===== config.mk =====
export PLATFORM = asap7
export DESIGN_NAME = flash_timer_gen
export DESIGN_NICKNAME = d
export VERILOG_FILES = /design/src/rtl/flash_timer_gen.sv
export SDC_FILE = /design/constraint.sdc
export NUM_CORES = 1
export LEC_CHECK = 0
export BUFFER_PORTS_ARGS = -buffer_cell BUFx4_ASAP7_75t_R
export CAP_MARGIN = 20
export CELL_PAD_IN_SITES_DETAIL_PLACEMENT = 1
export CELL_PAD_IN_SITES_GLOBAL_PLACEMENT = 1
export CORE_UTILIZATION = 40
export CORNER = TC
export CTS_CLUSTER_DIAMETER = 5
export DETAILED_ROUTE_END_ITERATION = 8
export PLACE_DENSITY_LB_ADDON = 0.1
export SLEW_MARGIN = 30
export SYNTH_ARGS = -nofsm -noshare
export SYNTH_HDL_FRONTEND = slang
export SYNTH_SLANG_ARGS = --single-unit

===== constraint.sdc =====
# times in ps, capacitances in fF
create_clock -name CLK_50MHZ -period 430 [get_ports CLK_50MHZ]
set_input_delay 86 -clock CLK_50MHZ [delete_from_list [all_inputs] [get_ports CLK_50MHZ]]
set_output_delay 86 -clock CLK_50MHZ [all_outputs]
set_load 0.5 [all_outputs]

===== src/rtl/flash_timer_gen.sv =====
// Retriggerable one-shot/periodic interval timer producing registered done pulses.
// Optional tick prescaler enabled by defining FLASH_TIMER_PRESCALE_EN.
`timescale 1ns/1ps
module flash_timer_gen #(
  parameter int CNT_W    = 26,
  parameter int PRESCALE = 50000
) (
  input  logic             CLK_50MHZ,
  input  logic             RST,
  input  logic             start,
  input  logic             stop,
  input  logic             periodic,
  input  logic [CNT_W-1:0] load,
  output logic             busy,
  output logic             done,
  output logic [CNT_W-1:0] remaining
);

  typedef enum logic {IDLE, COUNTING} state_e;

  localparam logic [CNT_W-1:0] ONE = CNT_W'(1);

  if (PRESCALE < 1) begin : g_bad_prescale
    $error("flash_timer_gen: PRESCALE must be >= 1");
  end

  state_e           state_q, state_d;
  logic [CNT_W-1:0] remaining_q, remaining_d;
  logic [CNT_W-1:0] reload_q, reload_d;
  logic             periodic_q, periodic_d;
  logic             done_q, done_d;
  logic             step;

`ifdef FLASH_TIMER_PRESCALE_EN
  localparam int PW = (PRESCALE > 1) ? $clog2(PRESCALE) : 1;
  logic [PW-1:0] pre_q, pre_d;

  assign step = (pre_q == PW'(PRESCALE - 1));

  always_ff @(posedge CLK_50MHZ or posedge RST) begin
    if (RST) pre_q <= '0;
    else     pre_q <= pre_d;
  end
`else
  assign step = 1'b1;
`endif

  always_comb begin
    state_d     = state_q;
    remaining_d = remaining_q;
    reload_d    = reload_q;
    periodic_d  = periodic_q;
    done_d      = 1'b0;
`ifdef FLASH_TIMER_PRESCALE_EN
    pre_d       = pre_q;
`endif
    if (stop) begin
      state_d     = IDLE;
      remaining_d = '0;
`ifdef FLASH_TIMER_PRESCALE_EN
      pre_d       = '0;
`endif
    end else if (start) begin
      // A zero load is treated as the shortest interval rather than "never".
      reload_d    = (load == '0) ? ONE : load;
      remaining_d = (load == '0) ? ONE : load;
      periodic_d  = periodic;
      state_d     = COUNTING;
`ifdef FLASH_TIMER_PRESCALE_EN
      pre_d       = '0;
`endif
    end else if (state_q == COUNTING) begin
`ifdef FLASH_TIMER_PRESCALE_EN
      pre_d = step ? '0 : pre_q + PW'(1);
`endif
      if (step) begin
        if (remaining_q > ONE) begin
          remaining_d = remaining_q - ONE;
        end else begin
          done_d = 1'b1;
          if (periodic_q) begin
            remaining_d = reload_q;
          end else begin
            remaining_d = '0;
            state_d     = IDLE;
          end
        end
      end
    end
  end

  always_ff @(posedge CLK_50MHZ or posedge RST) begin
    if (RST) begin
      state_q     <= IDLE;
      remaining_q <= '0;
      reload_q    <= '0;
      periodic_q  <= 1'b0;
      done_q      <= 1'b0;
    end else begin
      state_q     <= state_d;
      remaining_q <= remaining_d;
      reload_q    <= reload_d;
      periodic_q  <= periodic_d;
      done_q      <= done_d;
    end
  end

  assign busy      = (state_q == COUNTING);
  assign done      = done_q;
  assign remaining = remaining_q;

endmodule

[Word level (Yosys, flattened, before mapping)]
Cells that the tools add are included.
W data, S select, Z words.
Word-level totals
  memories kept: 0
  RAM bits: 0
  bits in latches: 0
  word-level logic and storage cells: 26
  bits in read-only memories: 0
  bits in registers: 55
  output and inout bits: 28
Cells by class
  magnitude comparators: 1
  reduce and logical (&&, ||, !) cells: 3
  multiplexer cells: 15
  multiply operators: 0
  shift-type cells: 0
  bitwise operators: 1
  equality and inequality tests: 0
  $add $sub $neg: 1
  div/mod/pow operators: 0
Operators with widths (count)
  $mux W26: 6
  $gt A26 B1 Y1 const B: 1
  $logic_not A26 Y1: 1
  $sub A26 B1 Y26 const B: 1
  $mux W1: 9
  $reduce_bool A3 Y1: 1
  $reduce_and A2 Y1: 1
  $not A1 Y1: 1

[Longest topological paths before layout]
Gate-level depths: netlist of run 1.
  depth after elaboration: 5
  depth in mapped cells: 9

[Least setup slack after synthesis of run 1]
No wires, ideal clock.
  path type: reg-to-reg
  start: reg remaining_q[0] (netlist: remaining[0])
  end: reg remaining_q[12] (netlist: remaining[12])
  path slack: 111.8 ps
  data arrival time: 290.8 ps
  stages on the path, launching flop included: 9
  period minus slack after synthesis: 318.2 ps
  path through: DFFASRHQNx1 > AND4x1 > BUFx4f > AND2x2 > BUFx3 > AND3x1 > XNOR2x2 > OR3x1 > AOI22x1
Between the ends
  cells in the longest elaborated chain, start to end: 5
RTL lines
  start, declared: RTL line 28  | logic [CNT_W-1:0] remaining_q, remaining_d;
  start signal, assigned: RTL line 101  | remaining_q <= remaining_d;
  $sub A26 B1 Y26 / $gt A26 B1 Y1 (equally long branches): RTL line 78, 77
  $mux W26 (*): RTL line 77  | if (remaining_q > ONE) begin
  $mux W26 (*): RTL line 72  | end else if (state_q == COUNTING) begin
  $mux W26 (*): RTL line 63  | end else if (start) begin
  $mux W26 (*): RTL line 57  | if (stop) begin
Every way passes the cells marked *; elsewhere a longest branch is shown, timed or not. The select of a mux whose other input is x is not followed.
A chain may end at the register's enable or synchronous reset.

[Final worst setup path of run 1]
  start: reg remaining_q[25] (netlist: remaining[25])
  end: reg remaining_q[5] (netlist: remaining[5])
Between the ends
  cells in the longest elaborated chain, start to end: 5
RTL lines (RTL line)
  $gt A26 B1 Y1: 77
  $mux W26: 77
  $mux W26: 72
  $mux W26: 63
  $mux W26: 57
Every way passes these cells. The select of a mux whose other input is x is not followed.

==> impl_metrics.yaml, run 1 <==
worst_setup_path:
  slowest_stage: "DFFASRHQNx1"
  end_kind: "flop"
  crit_family: "simple AND/OR/NAND/NOR gates"
  path_class: "reg -> reg"
  path_buf_inv: 1
  cp.required_ps: 476
  worstPathArrival_ps: 408
  critPathMaxFanout: 18
  crit_path_start_kind: "flop"
  crit_path_max_incr_delay_ps: 84
  worstPathCellList: "AND4x2 > AND5x1 > OA211x2 > BUFx6f > AND3x1 > OA21x2 > OA22x2"
drt:
  viasPerCell: 7.25
  ant_nets: 0
  wl_per_cell_um: 2.36
  dr.pass1.iters: 4
  drt-m2-wl_um: 591
  wl_m3_um: 612
  drt-total-wl_mm: 1.38
  route.m4.wl_um: 140
  drc_errors: 0
  drtIter0Drc: 78
  vias: 4244
finish:
  layout-drive-gt1-share: 0.367
  syn_to_final_growth_pct: 19.0
  fin_area_um2: 63.6
  diodes: 0
  fin_nets: 531
  final_util: 0.487
  fin_cells: 585
floorplan:
  die_h_um: 13.6
  initial_utilization: 0.410
  die_width_um: 13.6
  dieArea_um2: 184
  num_rows: 42
  coreArea_um2: 130
  ioPinCount: 59
placed_design:
  gp_congestion: 0.547
  dpl.hpwl_mm: 1.02
  placedCellCount: 577
  preCtsSetupSlack_ps: 79.1
  numPortBuffers: 58
  placed_cell_area_um2: 62.6
sta:
  tightest_slew_ps: 172
  finalCritPeriodShare: 0.842
  fin_tns_setup_ps: 0
  slew-limit-headroom: 0.462
  setup_violations: 0
  clock.fmax_mhz: 2760
  fin_crit_ps: 362
  fin_ws_ps: 67.9
  whs_ps: 48.7
  final_max_slew_viol_count: 0
  clock_skew_ps: 5.96
  hold_viol: 0
  rsz0062_at_grt: "no"
power:
  vdd_drop_max_v: 0.00217
  total_power_mw: 0.391
  powerDensity_nw_per_um2: 6150
  leakagePower_nw: 46.4
yosys:
  avgSynthCellArea_um2: 0.134
  synth_seq_cells: 55
  synthCells: 398
  yosys-top-cells-area: "DFFASRHQNx1, OA21x2, AO21x1, XNOR2x2, AND3x1"
  yosysTopAreaCellShare: 0.390
  syn_area_um2: 53.4
  yosysWarningCount: 1
  synth_cell_types: 36
  ys_seq_area_frac: 0.390
  synth_area_leader_cell: "DFFASRHQNx1"
clocking:
  cts_tree: "built"
  cts-root-buf: "BUFx4"
  cts-buffers-inserted: 5
  clockBufferDepth: 2
  cts.clk_slew.worst_paths_ps: 33
  cts.repair.resized: 0
  holdBufCountCts: 0
  clock_latency_ps: 63
  clock_sinks: 55
  cts_max_level: 2
  cts_setup_buffers: 0
global_routing:
  gr-total-overflow: 0
  grt_usage: 0.0937
  grt_pass1_wl_mm: 2.11
  grt_pass1_vias: 3838
  grt_max_degree: 56
flow_run:
  cap_violations: 0
status:
  status: "complete, no violations"
hold_path:
  hold_path.class: "in -> reg"
## flip-flops by register name, summed over array words and instances (netlist names)
| name | flops |
|---|---|
| done | 1 |
| reload_q | 26 |
| periodic_q | 1 |
| remaining | 26 |
| busy | 1 |
## layer usage
layer	up-vias	share of wire	global-route usage
M4	35	0.10	0.0291
M5	0	0.025	0.0194
M6	0	0	0
M2	2440	0.43	0.243
M7	-	0	0
M1	1534	-	-
M3	235	0.44	0.169
## report_power, final
part / switching (mW) / leakage (nW) / internal [mW] / total [mW]
Clock: 0.0508 / 1.22 / 0.0397 / 0.0906
Combinational: 0.0658 / 35.6 / 0.0747 / 0.141
Sequential: 0.0182 / 9.60 / 0.142 / 0.160
## cells in the mapped netlist (all sizes together)
master	number
AOI221	2
NOR2	23
TIEHI	1
AO222	1
OR3	5
XNOR2	16
DFFASRHQN	55
OAI22	1
OAI21	1
AO21	41
OR4	7
AO32	2
OR2	11
NAND2	19
AOI21	8
OA21	45
OA22	11
AO221	4
XOR2	1
AND5	2
AND2	11
OR5	2
AOI22	3
AND3	27
AND4	21
OA211	6
INV	48
BUF	24
## final cells by class
| class | count | area [um^2] |
|---|---|---|
| clock buffer | 7 | 0.889 |
| clock inverter | 1 | 0.0729 |
| fill | 905 | 66.9 |
| inverter | 48 | 2.14 |
| multi-input combinational | 270 | 28.2 |
| sequential | 55 | 20.8 |
| tap | 84 | 2.45 |
| tie | 55 | 2.41 |
| timing repair buffer | 65 | 6.59 |
## placed cells by master, fill, tap and decap left out, types with 2 or more instances in the layout
master	netlist	layout
AND2x2	10	10
AND3x1	27	27
AND4x1	14	14
AND4x2	7	7
AND5x1	2	2
AO21x1	41	41
AO221x1	4	4
AO32x1	2	2
AOI21x1	8	8
AOI221x1	2	2
AOI22x1	3	3
BUFx3	1	6
BUFx4	0	63
DFFASRHQNx1	55	55
INVx1	47	46
INVx3	0	2
NAND2x1	19	19
NOR2x1	23	23
OA211x2	6	6
OA21x2	45	45
OA22x2	11	11
OR2x2	10	10
OR3x1	5	5
OR4x1	7	7
OR5x1	2	2
TIEHIx1	1	55
XNOR2x2	16	16
## cells by family (layout without fill, tap and decap cells)
group	count (synthesis)	after routing	synth area share
buffers and inverters	72	121	0.0819
and+or+nand+nor	128	128	0.223
DFF	55	55	0.390
AOI/OAI and AO/OA	125	125	0.253
other	1	55	0.000819
xor gates and xnor gates	17	17	0.0510
## worst paths after layout
check                      cells past startpoint  slack (ps)            end           from
setup / recovery                               7          68   remaining[5]  remaining[25]
hold / removal                                 2          49   reload_q[14]       load[14]
setup reg to reg                               7          68   remaining[5]  remaining[25]
hold reg to reg                                1          67   remaining[9]   remaining[9]
max in group asynchronous                      2         325  remaining[11]            RST
min in group asynchronous                      2          65   reload_q[19]            RST
Note: power is estimated with default switching activity, not from simulation.
==> inputs of run 2 (changes only) <==
- clock period: 430 -> 360 ps (I/O delays scaled with it)
==> run 2 against run 1 <==
Combinational power grew 29%; final area grew 2.3%; critical path depth is the same; sequential power grew 16%; clock power grew 15%; sequential share of layout area shrank 0.74 points; worst hold slack lost 14 ps; register-to-register slack lost 54 ps; setup slack lost 54 ps; utilization grew 1.1 points; maximum frequency grew 4.7%; count of clock-buffer cells in the layout is the same; critical endpoint is now remaining[1]; largest cell class unchanged.
==> impl_metrics.yaml, run 2 (same netlist as run 1, synthesis figures left out) <==
clocking:
  clock_sinks: 55
  clock_latency_ps: 61
  cts_max_level: 2
  clockBufferDepth: 2
  cts-buffers-inserted: 5
  cts_tree: "built"
  cts.repair.resized: 0
  cts.clk_slew.worst_paths_ps: 30
  holdBufCountCts: 0
  cts-root-buf: "BUFx4"
  cts_setup_buffers: 0
floorplan:
  coreArea_um2: 130
  dieArea_um2: 184
  ioPinCount: 59
  die_h_um: 13.6
  initial_utilization: 0.410
  die_width_um: 13.6
  num_rows: 42
worst_setup_path:
  r2r_end: "remaining[1]"
  cp.required_ps: 405
  worstReg2RegStart: "remaining[0]"
  cp.depth: 7
  crit_family: "simple AND/OR/NAND/NOR gates"
  worstPathArrival_ps: 391
  crit_path_max_incr_delay_ps: 77
  crit_path_start_kind: "flop"
  slowest_stage: "DFFASRHQNx1"
  path_class: "reg -> reg"
  cp_common_cell: "AND4x1"
  end_kind: "flop"
  worstPathCellList: "AND4x1 > AND4x1 > OA211x2 > BUFx6f > AND3x1 > OA21x2 > OA22x2"
  path_buf_inv: 1
  r2r_setup_slack_ps: 14
  critPathMaxFanout: 17
  rr_worst_depth: 7
status:
  status: "complete, no violations"
global_routing:
  grt_usage: 0.0961
  gr-total-overflow: 0
  grt_pass1_vias: 4083
  grt_pass1_wl_mm: 2.18
  grt_max_degree: 38
placed_design:
  placed_cell_area_um2: 64.1
  numPortBuffers: 58
  gp_congestion: 0.568
  dpl.hpwl_mm: 1.07
  placedCellCount: 594
sta:
  rsz0062_at_grt: "no"
  finalCritPeriodShare: 0.960
  clock_skew_ps: 4.33
  final_max_slew_viol_count: 0
  hold_viol: 0
  fin_tns_setup_ps: 0
  setup_violations: 0
  slew-limit-headroom: 0.575
  whs_ps: 34.7
  clock.fmax_mhz: 2890
  fin_crit_ps: 346
  tightest_slew_ps: 136
flow_run:
  cap_violations: 0
finish:
  seq_area_um2: 20.8
  final_util: 0.498
  layout_commonest_cell: "BUFx4"
  fin_area_um2: 65.0
  layout_common_cells: "BUFx4, DFFASRHQNx1, TIEHIx1"
  nFillCells: 910
  multi_input_area_um2: 28.2
  fin_nets: 548
  diodes: 0
  syn_to_final_growth_pct: 21.7
  fin_cells: 601
  layout-drive-gt1-share: 0.387
drt:
  wl_per_cell_um: 2.33
  vias: 4324
  ant_nets: 0
  drc_errors: 0
  viasPerCell: 7.19
  dr.pass1.iters: 3
  drt-total-wl_mm: 1.40
  drtIter0Drc: 122
hold_path:
  hold_path.class: "in -> async"
power:
  vdd_drop_max_v: 0.00238
  leakagePower_nw: 48.6
  powerDensity_nw_per_um2: 7250
run 2: cell types whose count changed in the layout (fill, tap and decap cells not counted), sizes merged:
cell  delta
BUF     +17
INV      -1
run 2: worst reg2reg max path, stage delays in order (launching register included):
cell	delay, ps
DFFASRHQNx1	77
AND4x1	55
AND4x1	37
OA211x2	50
BUFx6f	38
AND3x1	30
OA21x2	22
OA22x2	21
run 2: area by class of cell:
class | instances | area share
inverter | 48 | 0.0327
multi-input combinational | 270 | 0.433
sequential | 55 | 0.321
timing repair buffer | 82 | 0.125
tap | 84 | 0.0377
clock buffer | 7 | 0.0137
tie | 55 | 0.0370
run 2: metrics by stage:
stage               power [mW]  setup slack [ps]
floorplan                0.319              41.8
global placement         0.370              27.9
detailed placement       0.371              21.0
CTS                      0.473              17.2
global route             0.488              6.60
finish                   0.471              14.2
run 2: worst max-delay path by stage:
stage                  from             to  slack (ps)
6_report       remaining[0]   remaining[1]          14
5_1_grt        remaining[0]   remaining[1]           7
4_1_cts        remaining[0]   remaining[1]          17
3_5_place_dp   remaining[0]  remaining[10]          21
3_3_place_gp   remaining[0]  remaining[11]          28
2_1_floorplan  remaining[0]  remaining[12]          42
run 2: routing by layer:
layer | GRT usage | part of all wire | wire length [um]
M4 | 0.0219 | 0.091 | 127
M3 | 0.177 | 0.46 | 640
M7 | 0 | 0 | 0
M2 | 0.245 | 0.42 | 592
M6 | 0 | 0 | 0
M5 | 0.0275 | 0.029 | 41
run 2: power by group:
| part | switching (mW) | total [mW] | internal (mW) |
|---|---|---|---|
| clock | 0.0579 | 0.104 | 0.0463 |
| combinational | 0.0863 | 0.182 | 0.0958 |
| sequential | 0.0159 | 0.185 | 0.169 |
==> inputs of run 3 (changes only) <==
- CORE_UTILIZATION: 40 -> 36
==> run 3 against run 2 <==
Register-to-register slack worse by 2 ps; cell count up 0.33%; clock skew about the same; combinational power about the same; critical path depth unchanged; via count down 0.83%; flip-flop and latch count unchanged; sequential share of layout area about the same; count of clock-buffer cells in the layout up 1; maximum frequency down 0.60%; critical path type unchanged; critical endpoint is now remaining[21]; largest cell class unchanged.
==> impl_metrics.yaml, run 3 (same netlist as run 1, synthesis figures left out) <==
status:
  status: "complete, no violations"
clocking:
  cts.clk_slew.worst_paths_ps: 30
  clock_sinks: 55
  cts-root-buf: "BUFx4"
  cts_tree: "built"
  cts-buffers-inserted: 5
  clock_latency_ps: 61
  cts_max_level: 2
  clockBufferDepth: 2
worst_setup_path:
  cp_common_cell: "AO21x1"
  crit_path_max_incr_delay_ps: 78
  worstPathCellList: "AND4x2 > AND5x1 > OA211x2 > BUFx6f > AO32x1 > AO21x1 > AO21x1"
  cp.required_ps: 406
  critPathMaxFanout: 35
  path_class: "reg -> reg"
  end_kind: "flop"
  worstPathArrival_ps: 393
  slowest_stage: "DFFASRHQNx1"
  crit_family: "compound AO/OA/AOI/OAI gates"
  crit_path_start_kind: "flop"
  path_buf_inv: 1
floorplan:
  dieArea_um2: 201
  num_rows: 44
  die_width_um: 14.2
  ioPinCount: 59
  coreArea_um2: 144
  initial_utilization: 0.370
  die_h_um: 14.2
placed_design:
  gp_congestion: 0.570
  placed_cell_area_um2: 63.8
  dpl.hpwl_mm: 1.07
  numPortBuffers: 58
sta:
  tightest_slew_ps: 139
  slew-limit-headroom: 0.566
  setup_violations: 0
  rsz0062_at_grt: "no"
  hold_viol: 0
  clock_skew_ps: 4.32
  whs_ps: 35.1
  finalCritPeriodShare: 0.966
  clock.fmax_mhz: 2870
  fin_tns_setup_ps: 0
  fin_crit_ps: 348
  final_max_slew_viol_count: 0
power:
  leakagePower_nw: 48.2
  powerDensity_nw_per_um2: 7270
  vdd_drop_max_v: 0.00175
drt:
  vias: 4288
  drc_errors: 0
  wl_m3_um: 660
  dr.pass1.iters: 3
  drt-total-wl_mm: 1.45
  ant_nets: 0
  routed.top_layer: "M5"
  wl_per_cell_um: 2.41
  route.m4.wl_um: 119
  viasPerCell: 7.11
  drt-m2-wl_um: 631
  drtIter0Drc: 153
finish:
  syn_to_final_growth_pct: 21.6
  fin_area_um2: 65.0
  layout-drive-gt1-share: 0.386
  diodes: 0
  layout_common_cells: "BUFx4, DFFASRHQNx1, TIEHIx1"
  fin_nets: 545
  layout_commonest_cell: "BUFx4"
  final_util: 0.450
flow_run:
  cap_violations: 0
global_routing:
  grt_max_degree: 38
  grt_pass1_vias: 3951
  grt_usage: 0.0907
  gr-total-overflow: 0
  grt_pass1_wl_mm: 2.22
hold_path:
  hold_path.class: "in -> reg"
==> run 3: changes by cell type in the layout (fill, tap and decap cells not counted) <==
| cell | before | now |
|---|---|---|
| BUFx10 | 1 | 0 |
| BUFx2 | 0 | 1 |
| BUFx3 | 22 | 19 |
| BUFx8 | 1 | 2 |
| NOR2x1 | 23 | 22 |
| NOR2x2 | 0 | 1 |
==> run 3: per-layer routing <==
metal | global-route usage | up-vias
M5 | 0.0240 | 0
M1 | - | 1562
M3 | 0.165 | 244
M7 | 0 | -
M4 | 0.0224 | 37
M2 | 0.233 | 2445
M6 | 0 | 0
==> run 3: area by class of cell <==
| class | instances | area, um^2 |
|---|---|---|
| Inverter | 48 | 2.13 |
| Fill cell | 968 | 79.4 |
| Tap cell | 88 | 2.57 |
| Timing Repair Buffer | 79 | 7.87 |
| Multi-Input combinational cell | 270 | 28.2 |
| Clock buffer | 8 | 0.933 |
| Sequential cell | 55 | 20.8 |
| Tie cell | 55 | 2.41 |
==> run 3: worst register-to-register path: cells and delay by family, from the launching register on <==
family,cells,stage delay (ps)
buffers and inverters,1,32
AO/OA/AOI/OAI,4,124
AND/OR/NAND/NOR,2,99
flip-flops,1,78
==> run 3: through the flow <==
stage               cells  worst slack [ps]  power (mW)
global placement      593              29.2       0.368
CTS                   601              18.0       0.474
finish                603              12.2       0.472
detailed placement    593              22.4       0.369
floorplan             452              41.8       0.319
global route          603              3.63       0.490
==> run 3: path summary, 6_finish.rpt <==
kind	from	cells after the start	to	slack, ps
worst max-delay path	remaining[4]	7	remaining[21]	12
worst min-delay path	periodic	2	periodic_q	35
worst max register to register	remaining[4]	7	remaining[21]	12
worst min register to register	reload_q[13]	2	reload_q[13]	71
max in group asynchronous	RST	3	remaining[8]	222
min in group asynchronous	RST	2	reload_q[16]	42
==> run 3: power breakdown <==
group / internal (mW) / total, mW / switching, mW
registers: 0.169 / 0.186 / 0.0173
logic: 0.0948 / 0.180 / 0.0849
clock network: 0.0467 / 0.106 / 0.0592
==> run 3: what timing repair did <==
| item | CTS | global route |
|---|---|---|
| hold buffers | 0 | 0 |
| setup buffers | 0 | 2 |
| resized for setup | 0 | 1 |
| hold endpoints to repair | 0 | 0 |
| setup endpoints to repair | 0 | 2 |
